**src/rtl/pe_input_feeder_if.sv**
```systemverilog
// ---------------------------------------------------------------------------
// pe_input_feeder_if
//   Bus bundle between the input feeder, the global input buffer (GIB) read
//   port and the PE Input rdy/ack stream.
//   GIB read port : o_mem_req / o_mem_addr (feeder -> GIB),
//                   i_mem_rdata (GIB -> feeder, valid 1 cycle after o_mem_req)
//   PE stream     : Input_rdy / Input_dat (feeder -> PE), Input_ack (PE -> feeder)
//   master modport is the feeder side, slave is the environment side.
// ---------------------------------------------------------------------------
interface pe_input_feeder_if #(
  parameter int DATAWD = 16,
  parameter int ADDRWD = 12
) ();
  logic              o_mem_req;
  logic [ADDRWD-1:0] o_mem_addr;
  logic [DATAWD-1:0] i_mem_rdata;
  logic              Input_rdy;
  logic              Input_ack;
  logic [DATAWD-1:0] Input_dat;

  modport master (
    output o_mem_req, o_mem_addr, Input_rdy, Input_dat,
    input  i_mem_rdata, Input_ack
  );

  modport slave (
    input  o_mem_req, o_mem_addr, Input_rdy, Input_dat,
    output i_mem_rdata, Input_ack
  );
endinterface

```
**src/rtl/pe_input_feeder.sv**
```systemverilog
// ---------------------------------------------------------------------------
// pe_input_feeder
//   Fetches one input-row tile from the GIB and streams it to the PE with
//   channel innermost, pixel outer. A 2-entry buffer behind a credit-based
//   read issuer keeps one word per cycle flowing under back-pressure.
// Ports
//   i_clk, i_rst     clock, synchronous active-high reset
//   i_start          pulse: latch config and start a tile (IDLE only)
//   i_clear          abort tile, flush to IDLE next cycle
//   i_Pch            channels per pixel
//   i_row_tile       pixels in the tile
//   i_base_addr      GIB address of pixel 0 / channel 0
//   i_pix_stride     GIB address step between pixels
//   bus (master)     GIB read port + PE Input rdy/ack stream
//   o_busy           high in RUN or DRAIN
//   o_done           one-cycle pulse after the last accepted word
// ---------------------------------------------------------------------------
module pe_input_feeder #(
  parameter int DATAWD = 16,
  parameter int ADDRWD = 12,
  parameter int PCHWD  = 4,
  parameter int ROWWD  = 8
) (
  input  logic                      i_clk,
  input  logic                      i_rst,
  input  logic                      i_start,
  input  logic                      i_clear,
  input  logic [PCHWD-1:0]          i_Pch,
  input  logic [ROWWD-1:0]          i_row_tile,
  input  logic [ADDRWD-1:0]         i_base_addr,
  input  logic [ADDRWD-1:0]         i_pix_stride,
  pe_input_feeder_if.master         bus,
  output logic                      o_busy,
  output logic                      o_done
);

  typedef enum logic [1:0] {
    IDLE  = 2'd0,
    RUN   = 2'd1,
    DRAIN = 2'd2,
    DONE  = 2'd3
  } state_e;

  state_e state_q, state_d;

  // Latched tile configuration
  logic [PCHWD-1:0]  pch_q;
  logic [ROWWD-1:0]  row_q;
  logic [ADDRWD-1:0] stride_q;

  // Address walk: pix_base_q tracks base + pix*stride incrementally
  logic [PCHWD-1:0]  ch_q;
  logic [ROWWD-1:0]  pix_q;
  logic [ADDRWD-1:0] pix_base_q;

  // Read return tracking and 2-entry buffer (head drives Input_dat)
  logic              inflight_q;
  logic [DATAWD-1:0] head_q, head_d;
  logic              head_vld_q, head_vld_d;
  logic [DATAWD-1:0] tail_q, tail_d;
  logic              tail_vld_q, tail_vld_d;

  // Zero-length tiles spend one extra cycle in DONE so o_done lands at the
  // same point a two-stage fetch would report completion.
  logic              zero_wait_q;

  logic              mem_req;
  logic              pop;
  logic              last_rd;
  logic              cfg_zero;
  logic              start_acc;
  logic [1:0]        occ_eff;

  assign pop       = head_vld_q & bus.Input_ack;
  assign last_rd   = (ch_q == (pch_q - PCHWD'(1))) && (pix_q == (row_q - ROWWD'(1)));
  assign cfg_zero  = (i_Pch == '0) || (i_row_tile == '0);
  assign start_acc = (state_q == IDLE) && i_start && !i_clear;

  // A word popped this cycle frees its slot for a read issued this cycle;
  // its data lands one cycle later, so the buffer can never exceed 2.
  assign occ_eff = 2'(head_vld_q) + 2'(tail_vld_q) + 2'(inflight_q) - 2'(pop);

  // ---- FSM state register ----
  always_ff @(posedge i_clk) begin
    if (i_rst) state_q <= IDLE;
    else       state_q <= state_d;
  end

  // ---- FSM next state / read issue ----
  always_comb begin
    state_d = state_q;
    mem_req = 1'b0;
    case (state_q)
      IDLE: begin
        if (i_start) state_d = cfg_zero ? DONE : RUN;
      end
      RUN: begin
        mem_req = (occ_eff < 2'd2);
        if (mem_req && last_rd) state_d = DRAIN;
      end
      DRAIN: begin
        if (pop && !tail_vld_q && !inflight_q) state_d = DONE;
      end
      DONE: begin
        if (!zero_wait_q) state_d = IDLE;
      end
      default: state_d = IDLE;
    endcase
    if (i_clear) begin
      state_d = IDLE;
      mem_req = 1'b0;
    end
  end

  // ---- Control registers ----
  always_ff @(posedge i_clk) begin
    if (i_rst) begin
      zero_wait_q <= 1'b0;
      inflight_q  <= 1'b0;
      ch_q        <= '0;
      pix_q       <= '0;
    end else begin
      inflight_q <= mem_req;
      if (i_clear)                          zero_wait_q <= 1'b0;
      else if (start_acc && cfg_zero)       zero_wait_q <= 1'b1;
      else if (state_q == DONE)             zero_wait_q <= 1'b0;
      if (start_acc) begin
        ch_q  <= '0;
        pix_q <= '0;
      end else if (mem_req) begin
        if (ch_q == (pch_q - PCHWD'(1))) begin
          ch_q  <= '0;
          pix_q <= pix_q + ROWWD'(1);
        end else begin
          ch_q  <= ch_q + PCHWD'(1);
        end
      end
    end
  end

  // ---- Configuration and address datapath ----
  always_ff @(posedge i_clk) begin
    if (start_acc) begin
      pch_q      <= i_Pch;
      row_q      <= i_row_tile;
      stride_q   <= i_pix_stride;
      pix_base_q <= i_base_addr;
    end else if (mem_req && (ch_q == (pch_q - PCHWD'(1)))) begin
      pix_base_q <= pix_base_q + stride_q;
    end
  end

  // ---- Buffer next state: pop shifts tail to head, returning data appends ----
  always_comb begin
    head_d     = head_q;
    head_vld_d = head_vld_q;
    tail_d     = tail_q;
    tail_vld_d = tail_vld_q;
    if (pop) begin
      if (tail_vld_q) head_d = tail_q;
      head_vld_d = tail_vld_q;
      tail_vld_d = 1'b0;
    end
    if (inflight_q) begin
      if (!head_vld_d) begin
        head_d     = bus.i_mem_rdata;
        head_vld_d = 1'b1;
      end else begin
        tail_d     = bus.i_mem_rdata;
        tail_vld_d = 1'b1;
      end
    end
  end

  // ---- Buffer registers; clear drops valid flags so in-flight data is lost ----
  always_ff @(posedge i_clk) begin
    if (i_rst) begin
      head_vld_q <= 1'b0;
      tail_vld_q <= 1'b0;
      head_q     <= '0;
    end else begin
      head_q <= head_d;
      if (i_clear) begin
        head_vld_q <= 1'b0;
        tail_vld_q <= 1'b0;
      end else begin
        head_vld_q <= head_vld_d;
        tail_vld_q <= tail_vld_d;
      end
    end
  end

  always_ff @(posedge i_clk) begin
    tail_q <= tail_d;
  end

  assign bus.o_mem_req  = mem_req;
  assign bus.o_mem_addr = mem_req ? (pix_base_q + ADDRWD'(ch_q)) : '0;
  assign bus.Input_rdy  = head_vld_q;
  assign bus.Input_dat  = head_q;
  assign o_busy         = (state_q == RUN) || (state_q == DRAIN);
  assign o_done         = (state_q == DONE) && !zero_wait_q;

endmodule

```
**src/flat_wrapper.sv**
```systemverilog
// flat-port wrapper written by rule: the top's interface ports become plain ports
module pe_input_feeder_flat 
#(
  parameter int DATAWD = 16,
  parameter int ADDRWD = 12,
  parameter int PCHWD  = 4,
  parameter int ROWWD  = 8
)
  (i_clk, i_rst, i_start, i_clear, i_Pch, i_row_tile, i_base_addr, i_pix_stride, o_busy, o_done, bus_o_mem_req, bus_o_mem_addr, bus_Input_rdy, bus_Input_dat, bus_i_mem_rdata, bus_Input_ack);
  pe_input_feeder_if #(.DATAWD(DATAWD), .ADDRWD(ADDRWD)) bus_i ();
  input  logic i_clk;
  input  logic i_rst;
  input  logic i_start;
  input  logic i_clear;
  input  logic [PCHWD-1:0] i_Pch;
  input  logic [ROWWD-1:0] i_row_tile;
  input  logic [ADDRWD-1:0] i_base_addr;
  input  logic [ADDRWD-1:0] i_pix_stride;
  output logic o_busy;
  output logic o_done;
  output wire logic [$bits(bus_i.o_mem_req)-1:0] bus_o_mem_req;
  output wire logic [$bits(bus_i.o_mem_addr)-1:0] bus_o_mem_addr;
  output wire logic [$bits(bus_i.Input_rdy)-1:0] bus_Input_rdy;
  output wire logic [$bits(bus_i.Input_dat)-1:0] bus_Input_dat;
  input wire logic [$bits(bus_i.i_mem_rdata)-1:0] bus_i_mem_rdata;
  input wire logic [$bits(bus_i.Input_ack)-1:0] bus_Input_ack;
  assign bus_o_mem_req = bus_i.o_mem_req;
  assign bus_o_mem_addr = bus_i.o_mem_addr;
  assign bus_Input_rdy = bus_i.Input_rdy;
  assign bus_Input_dat = bus_i.Input_dat;
  assign bus_i.i_mem_rdata = bus_i_mem_rdata;
  assign bus_i.Input_ack = bus_Input_ack;
  pe_input_feeder #(.DATAWD(DATAWD), .ADDRWD(ADDRWD), .PCHWD(PCHWD), .ROWWD(ROWWD)) u_core (.i_clk(i_clk), .i_rst(i_rst), .i_start(i_start), .i_clear(i_clear), .i_Pch(i_Pch), .i_row_tile(i_row_tile), .i_base_addr(i_base_addr), .i_pix_stride(i_pix_stride), .bus(bus_i), .o_busy(o_busy), .o_done(o_done));
endmodule
```
**config.mk**
```make
export PLATFORM = ihp-sg13g2
export DESIGN_NAME = pe_input_feeder_flat
export DESIGN_NICKNAME = d
export VERILOG_FILES = /design/src/rtl/pe_input_feeder_if.sv /design/src/rtl/pe_input_feeder.sv /design/src/flat_wrapper.sv
export SDC_FILE = /design/constraint.sdc
export NUM_CORES = 1
export LEC_CHECK = 0
export ABC_AREA = 1
export CAP_MARGIN = 40
export CORE_MARGIN = 35
export CORE_UTILIZATION = 55
export DETAILED_ROUTE_END_ITERATION = 12
export DONT_BUFFER_PORTS = 1
export PLACE_DENSITY = 0.75
export SYNTH_ARGS = -nofsm -noshare
export SYNTH_HDL_FRONTEND = slang
export SYNTH_SLANG_ARGS = --single-unit
```
**constraint.sdc**
```tcl
create_clock -name i_clk -period 2.55 [get_ports i_clk]
set_clock_uncertainty 0.2 [all_clocks]
set_input_delay 0.51 -clock i_clk [delete_from_list [all_inputs] [get_ports i_clk]]
set_output_delay 0.51 -clock i_clk [all_outputs]
set_load 0.02 [all_outputs]
```
* Word-level counts from Yosys, hierarchy flattened
Index checks and enable logic that the tools add are counted.
Widths: inputs -> output; s select.
** Cells by class
- Order comparisons :: 1
- Multipliers :: 0
- Muxes and demuxes :: 23
- Bitwise operators :: 1
- Divide/modulo/power cells :: 0
- Shift operators :: 0
- Reductions and logical operators :: 25
- Add/subtract/negate cells :: 9
- Eq/ne operators :: 9
** Operator list (count)
- $mux 16 :: 4
- $mux 12 :: 3
- $add 12x12->12 :: 1
- $add 12x4->12 :: 1
- $mux 2 :: 5
- $logic_and 1x1->1 :: 9
- $mux 1 :: 9
- $add 8x1->8 const B :: 1
- $eq 8x8->1 :: 1
- $logic_not 8->1 :: 1
- $pmux 2 s4 :: 1
- $sub 8x1->8 const B :: 1
- $add 4x1->4 const B :: 1
- $eq 2x2->1 const B :: 2
- $eq 4x4->1 :: 1
- $logic_not 1->1 :: 4
- $logic_not 4->1 :: 1
- $mux 4 :: 1
- $ne 2x1->1 const B :: 2
- $ne 2x2->1 const B :: 2
- $reduce_and 2->1 :: 2
- $reduce_and 4->1 :: 1
- $reduce_bool 2->1 :: 2
- $reduce_or 2->1 :: 2
- other kinds (9) :: 10
** Storage, ports and cells
- Bits in writable memories :: 0
- Output and inout port bits :: 32
- Logic and storage cells :: 81
- Memories :: 0
- Bits in registers :: 86
- Latch bits :: 0
- Memory bits (read-only) :: 0
- Input port bits :: 57

* Depth between registers and ports, before layout
Gate-level depths: netlist (run 1).
- Depth after elaboration :: 9
- Gate-level depth with buffers :: 20
- Mapped depth without buffers :: 20

* Least setup slack after synthesis (run 1)
No wires, ideal clock.
- Path kind :: input port to output port
- Start point :: input bus_Input_ack
- End point :: output bus_o_mem_addr[10]
- Stages :: 8
- Setup slack :: 0.356 ns
- Buffers on the path :: 1
- Arrival :: 1.484 ns
- Required time :: 1.840 ns
- Path through :: nor2b_1 > and2_1 > a21oi_2 > inv_2 > nor3_2 > inv_1 > buf_1 > nor3_1
** Between the ends
- Cells in the longest elaborated chain, start to end :: 6
** RTL lines
- from (decl) :: line flat_wrapper.sv:26 : input wire logic [$bits(bus_i.Input_ack)-1:0] bus_Input_ack;
- $and 1x1->1 :: line pe_input_feeder.sv:74 : assign pop = head_vld_q & bus.Input_ack;
- $sub 2x1->2 :: line pe_input_feeder.sv:81 : assign occ_eff = 2'(head_vld_q) + 2'(tail_vld_q) + 2'(inflight_q) - 2'(pop);
- $lt 2x2->1 :: line pe_input_feeder.sv:98 : mem_req = (occ_eff < 2'd2);
- $mux 1 :: line pe_input_feeder.sv:93 : case (state_q)
- $mux 1 :: line pe_input_feeder.sv:109 : if (i_clear) begin
- named net bus_o_mem_req :: line flat_wrapper.sv:21 : output wire logic [$bits(bus_i.o_mem_req)-1:0] bus_o_mem_req;
- $mux 12 :: line pe_input_feeder.sv:198 : assign bus.o_mem_addr = mem_req ? (pix_base_q + ADDRWD'(ch_q)) : '0;
- to (decl) :: line flat_wrapper.sv:22 : output wire logic [$bits(bus_i.o_mem_addr)-1:0] bus_o_mem_addr;
The timed path passes the listed nets, and every way through them passes these cells.

* Worst setup path in the final report (run 1)
- Start point :: register u_core.pix_base_q[1]
- End point :: output bus_o_mem_addr[11]
** Between the ends
- Cells in the longest elaborated chain, start to end :: 2
** RTL lines
- from (decl) :: line pe_input_feeder.sv:54 : logic [ADDRWD-1:0] pix_base_q;
- from (signal assigned) :: line pe_input_feeder.sv:147 : pix_base_q <= i_base_addr;
- from (signal assigned) :: line pe_input_feeder.sv:149 : pix_base_q <= pix_base_q + stride_q;
- $add 12x4->12 :: line pe_input_feeder.sv:198
- $mux 12 :: line pe_input_feeder.sv:198
Every way passes these cells.

==> flow_summary.toml, run 1 <==
[timing]
drv_fanout = 1
worst_pin_slew_ns = 0.281
finalSetupViolations = 5
relSlewSlack_pct = 88.8
hold_viol = 0
post-route-period-util_pct = 107
whs_ns = 0.0339
maxSlewViolCount = 0
min_period_ns = 2.73
layout_setup_ws_ns = -0.182
rsz0062_at_grt = "true"
clock.fmax_mhz = 366

[pwr]
ir_drop_uv = 4610
pwr-share-seq_pct = 57.3
power.leakage_nw = 355
powerDensity_mw_per_mm2 = 372
p_sw_w = 0.000893
clockPowerShare_pct = 22.4
combPwrFrac_pct = 20.2
p_int_w = 0.00286
switching_share_pct = 23.8

[place]
hpwlAfterDp_um = 13600
placed_cells = 650
dp_slack_ns = 0.229
place_area_mm2 = 0.00918
port_buffers = 0
gp_congestion = 0.525

[yosys]
ys_warn_count = 1
avgSynthCellArea_um2 = 15.4
yosysUniqueCellTypes = 31
synth-seq-cells = 86
synth.top_cells.by_area = "dfrbpq_1, nand2_1, mux2_1"
ys.flop_type = "dfrbpq_1"
syn_inst = 551
netlist_area_mm2 = 0.00848
synth_largest_area_cell = "dfrbpq_1"
yosysSeqAreaShare_pct = 49.7
synth_top_area_share_pct = 49.7

[clocking]
tritoncts = "built"
clock_latency_ns = 0.33
postCtsHoldBufs = 0
clk_path_buf_depth = 2
htree_levels = 4
path_clk_slew_ns = 0.03
cts.sinks = 86
root_buffer = "buf_4"
numCtsBuffers = 17

[floorplan]
die_h_um = 194
die_area_mm2 = 0.0377
core_mm2 = 0.0150
fp.dieW_um = 194
start_util_pct = 56.6
fp-row-count = 32
io_pins = 89
tapCellCount = 0

[cells_and_area]
fin_util_pct = 67.2
n_antenna_cell = 0
drive_above_1_share_pct = 9.73
fin_nets = 779
final_area_mm2 = 0.0101
final_cells = 730
area_growth_pct = 18.9

[route]
viasPerCell = 5.60
drc = 0
ant_nets = 0
drt_pass1_iterations = 6
drt-total-wl_um = 18200
drtIter0Drc = 255
dr_total_vias = 4090
post_drt_wl_per_cell_um = 25.0

[worst_setup_path]
crit_fanout = 3
endpoint_kind = "output port"
cp_cell_sequence = "xor2_1 -> nand2_2 -> o21ai_1 -> nand2_2 -> o21ai_1 -> nand2_2 -> o21ai_1 -> nand2_2 -> nor2_2 -> nand2_2 -> nor2_2 -> nand2_2 -> nor2_2 -> nand2_2 -> inv_2 -> nor2_2 -> nor3_2"
required_ns = 1.84
path_common_cell = "nand2_2"
critPathBufInv = 1
start_kind = "flop"
critPathTopFamily = "simple AND/OR/NAND/NOR gates"
cp.arrival_ns = 2.02
crit_type = "reg -> out"
critPathMaxStageDelay_ns = 0.20
cp_slowest_cell = "dfrbpq_2"

[global_route]
gr-total-overflow = 0
grt_pass1_wl_um = 27700
antenna_found_initial = 0
grt.total_usage_pct = 6.57
grt_pass1_vias = 4141
grt_max_degree = 20

[run_status]
violations = "fanout limit, setup timing"
status = "finished with violations"

[flow_run]
maxCapViolCount = 0

[min_path]
hp-class = "in -> reg"
[power by group through the flow]
| stage | registers [W] | logic, W | clock network (W) |
|---|---|---|---|
| 3_5_place_dp | 0.00216 | 0.000665 | 0 |
| 2_1_floorplan | 0.00213 | 0.000556 | 0 |
| 6_report | 0.00215 | 0.000757 | 0.000842 |
| 4_1_cts | 0.00215 | 0.000730 | 0.000860 |
| 3_3_place_gp | 0.00216 | 0.000637 | 0 |
| 5_1_grt | 0.00217 | 0.000852 | 0.000901 |
[area by class of cell]
class                      instances  area (µm²)
tie                               86         624
inverter                          68         397
timing repair buffer              85         630
multi-input combinational        378        3760
fill                             747        4910
sequential                        86        4220
clock inverter                    10        54.4
clock buffer                      17         392
[cells in the final DEF, fill, tap and decap left out, drive strengths merged]
| cell | n |
|---|---|
| mux2 | 23 |
| nor3 | 24 |
| a22oi | 21 |
| a21o | 4 |
| nand2b | 15 |
| a21oi | 42 |
| nand4 | 4 |
| and3 | 1 |
| xnor2 | 20 |
| nand3b | 3 |
| and2 | 3 |
| inv | 78 |
| nor4 | 1 |
| xor2 | 10 |
| nor2 | 59 |
| nand3 | 12 |
| tiehi | 86 |
| buf | 102 |
| nor2b | 11 |
| o21ai | 34 |
| nand2 | 91 |
| dfrbpq | 86 |
[repair_timing]
| item | 4_1_cts | 5_1_grt |
|---|---|---|
| setup buffers | 65 | 7 |
| gates resized for setup | 10 | 10 |
| endpoints found under the setup margin | 3 | 8 |
| gates cloned | 0 | 0 |
| pin swaps | 7 | 11 |
[flip-flops by register name (all words and copies together) (netlist names)]
register	flops
u_core.inflight_q	1
u_core.bus.Input_dat	16
u_core.row_q	8
u_core.pix_q	8
u_core.stride_q	12
u_core.pch_q	4
u_core.zero_wait_q	1
u_core.state_q	2
u_core.bus.Input_rdy	1
u_core.tail_vld_q	1
u_core.ch_q	4
u_core.pix_base_q	12
u_core.tail_q	16
[cells in the mapped netlist, types with 3 or more instances]
library cell,n
a21o_1,4
a21oi_1,41
a22oi_1,21
and2_1,3
buf_1,16
dfrbpq_1,86
inv_1,61
inv_2,4
inv_4,3
mux2_1,23
nand2_1,77
nand2_2,14
nand2b_1,15
nand3_1,12
nand3b_1,3
nand4_1,4
nor2_1,52
nor2_2,7
nor2b_1,10
nor3_1,21
nor3_2,3
o21ai_1,34
xnor2_1,20
xor2_1,10
[cells by family (layout without fill, tap and decap cells)]
logic type	Yosys count	count (layout)	share of synthesized area [%]
simple gates	224	224	22.2
compound gates	101	101	11.5
flops	86	86	49.7
buf+inv	86	180	6.40
xor+xnor	30	30	5.14
mux	23	23	4.92
other cells	1	86	0.0856
[per-layer routing]
metal,vias up,GRT usage (%),wire (µm)
Metal1,2128,-,-
Metal2,1824,16.1,9240
Metal3,138,9.90,7840
Metal4,0,1.01,1150
Metal5,-,0,0
[worst paths after layout]
check	cells past startpoint	to	startpoint	slack, ns
hold reg to reg	2	u_core.row_q[7]	u_core.row_q[7]	0.11
hold / removal	1	u_core.bus.Input_dat[9]	i_rst	0.03
setup / recovery	17	bus_o_mem_addr[11]	u_core.pix_base_q[1]	-0.18
setup reg to reg	19	u_core.pix_q[7]	u_core.ch_q[1]	0.53
[stage by stage]
stage / power (W) / TNS (ns)
6_report: 0.00375 / -0.671
5_1_grt: 0.00392 / -1.67
4_1_cts: 0.00374 / -0.0905
3_5_place_dp: 0.00283 / 0
3_3_place_gp: 0.00280 / 0
2_1_floorplan: 0.00269 / 0
(Power assumes the default switching activity.)
==> run 2: changes to the inputs <==
- PLACE_DENSITY: 0.75 -> not set
- PLACE_DENSITY_LB_ADDON: not set -> 0.3
- REMOVE_ABC_BUFFERS: not set -> 1
==> run 2 against run 1 <==
The flow still finishes with violations (fanout limit, setup timing). Global-route usage is 0.30 points lower. Cell count is 1.1% lower. Total power is 0.14% higher. Combinational power is 0.5% higher. Critical path depth is 1 higher. Sequential share of layout area stayed put. Core utilization stayed put. Clock power hardly changed. Sequential cell count stayed put. Non-clock buffer count is 8 lower. Critical path type unchanged. Largest power group unchanged.
==> flow_summary.toml, run 2 (synthesis results as in run 1) <==
[run_status]
status = "finished with violations"
violations = "fanout limit, setup timing"

[cells_and_area]
drive_above_1_share_pct = 11.6
final_cell_mix = "tiehi, dfrbpq_1, nand2_1"
layout_commonest_cell = "tiehi"
area_growth_pct = 18.9
n_antenna_cell = 0
nFillCells = 722
fin_util_pct = 67.2
final_cells = 722
fin_nets = 771

[worst_setup_path]
r2r_slack_ns = 0.57
worstReg2RegStart = "u_core.bus.Input_rdy"
crit_start = "u_core.pix_base_q[1]"
endpoint_kind = "output port"
crit_fanout = 3
start_kind = "flop"
r2r-end = "u_core.pix_q[7]"
required_ns = 1.84
cp-endpoint = "bus_o_mem_addr[10]"
crit_type = "reg -> out"
reg2reg_depth = 20
cp.arrival_ns = 1.96

[route]
drt_pass1_iterations = 4
post_drt_wl_per_cell_um = 23.9
drtIter0Drc = 171
drc = 0
drt-total-wl_um = 17300
viasPerCell = 5.41
ant_nets = 0
dr_total_vias = 3907

[timing]
clock.fmax_mhz = 375
min_period_ns = 2.67
hold_viol = 0
relSlewSlack_pct = 88.5
worst_pin_slew_ns = 0.288
layout_setup_ws_ns = -0.119
drv_fanout = 1
post-route-period-util_pct = 105
maxSlewViolCount = 0
rsz0062_at_grt = "true"
finalSetupViolations = 5

[clocking]
root_buffer = "buf_4"
clk_path_buf_depth = 2
tritoncts = "built"
numCtsBuffers = 17
cts.sinks = 86
path_clk_slew_ns = 0.03
clock_latency_ns = 0.33
htree_levels = 4

[global_route]
gr-total-overflow = 0
grt_pass1_vias = 3984
grt_max_degree = 20
grt_pass1_wl_um = 26500
antenna_found_initial = 0
grt.total_usage_pct = 6.27

[floorplan]
die_area_mm2 = 0.0377
core_mm2 = 0.0150
fp-row-count = 32
tapCellCount = 0
io_pins = 89
die_h_um = 194
start_util_pct = 56.6
fp.dieW_um = 194

[place]
port_buffers = 0
dp_slack_ns = 0.149
hpwlAfterDp_um = 13300
placed_cells = 650
gp_congestion = 0.518

[min_path]
hp-class = "in -> reg"

[pwr]
total_power_w = 0.00375
ir_drop_uv = 12300
power.leakage_nw = 360
powerDensity_mw_per_mm2 = 373

[flow_run]
maxCapViolCount = 0
## run 2: cell count changes in the layout (fill, tap and decap cells not counted), sizes merged
cell,change
buf,-9
dlygate4sd3,+1
## run 2: critical path: stages, from the launching register on
cell and delay [ns]:
dfrbpq_2 0.19, xor2_1 0.11, buf_1 0.09, nand2_2 0.05, o21ai_1 0.07, nand2_2 0.09, o21ai_1 0.09, nand2_2 0.09
o21ai_1 0.08, nand2_2 0.08, nor2_2 0.09, nand2_2 0.07, nor2_2 0.07, nand2_2 0.06, nor2_2 0.07, buf_2 0.10
nor2_2 0.03, nor3_2 0.07, buf_2 0.12
## run 2: area by class of cell
type / count / area [µm²] / share of cell area, %
Sequential cell: 86 / 4220 / 41.9
Multi-Input combinational cell: 378 / 3770 / 37.5
Tie cell: 86 / 624 / 6.20
Timing Repair Buffer: 77 / 610 / 6.05
Inverter: 68 / 399 / 3.96
Clock buffer: 17 / 392 / 3.89
Clock inverter: 10 / 54.4 / 0.540
## run 2: stage by stage
| stage | instance area, µm² | setup TNS [ns] | hold slack (ns) |
|---|---|---|---|
| 2_1_floorplan | 8940 | -2.00 | 0.0761 |
| 3_3_place_gp | 9180 | 0 | 0.0929 |
| 3_5_place_dp | 9180 | 0 | 0.0947 |
| 4_1_cts | 10100 | -0.191 | 0.0227 |
| 5_1_grt | 10100 | -1.55 | 0.00294 |
| 6_report | 10100 | -0.367 | 0.0280 |
## run 2: power by group
part / internal (W) / total (W) / switching [W]
Sequential: 0.00204 / 0.00215 / 0.000111
Clock: 0.000485 / 0.000842 / 0.000357
Combinational: 0.000350 / 0.000761 / 0.000411
Total: 0.00287 / 0.00375 / 0.000880
## run 2: worst min-delay path by stage
stage | start | slack (ns) | endpoint | depth (start not counted)
2_1_floorplan | u_core.row_q[7] | 0.08 | u_core.row_q[7] | 2
3_3_place_gp | u_core.pch_q[3] | 0.09 | u_core.pch_q[3] | 2
3_5_place_dp | u_core.row_q[6] | 0.09 | u_core.row_q[6] | 2
4_1_cts | i_rst | 0.02 | u_core.bus.Input_dat[7] | 1
5_1_grt | i_rst | 0.003 | u_core.bus.Input_dat[5] | 1
6_report | i_rst | 0.03 | u_core.bus.Input_dat[10] | 1
## run 2: per-layer routing
layer / vias to the layer above / GRT usage (%) / routed length, µm
Metal4: 0 / 0.588 / 838
Metal3: 94 / 9.20 / 7060
Metal2: 1706 / 16.1 / 9390
Metal1: 2107 / - / -
Metal5: - / 0 / 0
## run 2: repair_timing
| action | CTS | global route |
|---|---|---|
| endpoints found under the hold margin | 0 | 1 |
| hold buffers | 0 | 1 |
| resized for setup | 13 | 17 |
| pin swaps | 9 | 12 |
| setup buffers | 59 | 4 |
| setup endpoints to repair | 4 | 8 |
==> run 3: changes to the inputs <==
- CORE_UTILIZATION: 55 -> 30
==> run 3 against run 2 <==
The flow still finishes with violations (fanout limit, setup timing). Cell count down 0.55%. Combinational power down 2%. First-iteration DRC count down 37%. Clock power up 65%. Hold slack better by 0.035 ns. Total power up 14%. Fmax up 1.4%. Sequential power about the same. Count of clock-buffer cells in the layout unchanged. Die area up 50%. Design area up 2.8%. Register-to-register slack worse by 0.10 ns.
==> flow_summary.toml, run 3 (synthesis results as in run 1) <==
[cells_and_area]
seqCellArea_mm2 = 0.00422
area_growth_pct = 22.2
final_area_mm2 = 0.0104
nFillCells = 1755
layout_commonest_cell = "tiehi"
final_cell_mix = "tiehi, dfrbpq_1, nand2_1"
multi_input_area_mm2 = 0.00376
fin_util_pct = 37.9
n_antenna_cell = 0
fin_nets = 767
drive_above_1_share_pct = 10.9

[worst_setup_path]
crit_fanout = 3
crit_type = "reg -> out"
critPathMaxStageDelay_ns = 0.20
endpoint_kind = "output port"
path_common_cell = "nand2_2"
cp_slowest_cell = "dfrbpq_2"
critPathTopFamily = "simple AND/OR/NAND/NOR gates"
required_ns = 1.84
start_kind = "flop"
cp_cell_sequence = "xor2_1 -> buf_1 -> nand2_2 -> o21ai_1 -> nand2_2 -> o21ai_1 -> nand2_2 -> o21ai_1 -> nand2_2 -> nor2_2 -> nand2_2 -> nor2_2 -> nand2_2 -> nor2_2 -> nand2_2 -> inv_2 -> nor2_2 -> nor3_2"
cp.arrival_ns = 1.92
critPathBufInv = 2
r2r_slack_ns = 0.47

[timing]
post-route-period-util_pct = 103
maxSlewViolCount = 0
worst_pin_slew_ns = 0.363
relSlewSlack_pct = 85.5
drv_fanout = 1
layout_setup_ws_ns = -0.0821
hold_viol = 0
rsz0062_at_grt = "true"
min_period_ns = 2.63
finalSetupViolations = 5
clock.fmax_mhz = 380

[clocking]
clock_latency_ns = 0.30
htree_levels = 4
clk_path_buf_depth = 2
numCtsBuffers = 17
postCtsHoldBufs = 0
tritoncts = "built"
root_buffer = "buf_8"
path_clk_slew_ns = 0.03
cts.sinks = 86

[place]
place_area_mm2 = 0.00918
dp_slack_ns = 0.158
port_buffers = 0
hpwlAfterDp_um = 14300
gp_congestion = 0.517

[global_route]
grt_pass1_wl_um = 28400
grt_pass1_vias = 4162
grt.total_usage_pct = 4.42
grt_busiest_layer = "Metal2"
grt_use_metal4_pct = 0
metal2_usage_pct = 10.8
grt_max_degree = 20
gr-total-overflow = 0
grt_use_metal3_pct = 7.20
antenna_found_initial = 0

[min_path]
hp-class = "in -> reg"

[route]
post_drt_wl_per_cell_um = 25.3
drt-total-wl_um = 18100
ant_nets = 0
viasPerCell = 5.37
drt_pass1_iterations = 4
dr_total_vias = 3857
drc = 0
drtIter0Drc = 108

[floorplan]
fp-row-count = 43
tapCellCount = 0
io_pins = 89
die_h_um = 238
fp.dieW_um = 238
core_mm2 = 0.0273
start_util_pct = 31.0
die_area_mm2 = 0.0567

[run_status]
violations = "fanout limit, setup timing"
status = "finished with violations"

[pwr]
total_power_w = 0.00428
ir_drop_uv = 4890
powerDensity_mw_per_mm2 = 414
power.leakage_nw = 1100

[flow_run]
maxCapViolCount = 0
[run 3: cell types whose count changed in the layout (fill, tap and decap cells not counted), sizes merged]
cell	change
dlygate4sd3	-1
buf	-3
[run 3: through the flow]
step	cells	setup TNS [ns]	hold slack, ns
finish	718	-0.277	0.0630
global route	718	-1.24	0.0327
CTS	729	-0.204	0.0384
detailed placement	649	0	0.103
global placement	649	0	0.0933
floorplan	618	-2.00	0.0761
[run 3: per-layer routing]
metal / routed length [µm] / share of wire (%) / vias up
Metal3: 7990 / 44 / 55
Metal2: 9850 / 54 / 1693
Metal4: 288 / 1.6 / 0
Metal1: - / - / 2109
Metal5: 0 / 0 / -
[run 3: timing repair]
item,CTS,global route
endpoints found under the setup margin,3,9
setup buffers,53,5
pin swaps,7,11
gates resized for setup,9,11
[run 3: layout make-up]
cell class,count,area share (%)
clock buffer,17,7.23
inverter,68,3.85
tie,86,6.03
clock inverter,10,0.525
multi-input combinational,378,36.3
timing repair buffer,73,5.34
sequential,86,40.7
[run 3: final timing paths]
kind	from	end	depth (start not counted)
setup / recovery	u_core.ch_q[1]	bus_o_mem_addr[11]	18
hold / removal	i_rst	u_core.bus.Input_dat[8]	1
hold reg to reg	u_core.row_q[7]	u_core.row_q[7]	2
setup reg to reg	u_core.pix_base_q[1]	u_core.pix_base_q[11]	19
[run 3: power breakdown]
group	internal, W	switching, W	total, W
logic	0.000336	0.000412	0.000748
registers	0.00204	0.000102	0.00214
clock network	0.000950	0.000441	0.00139
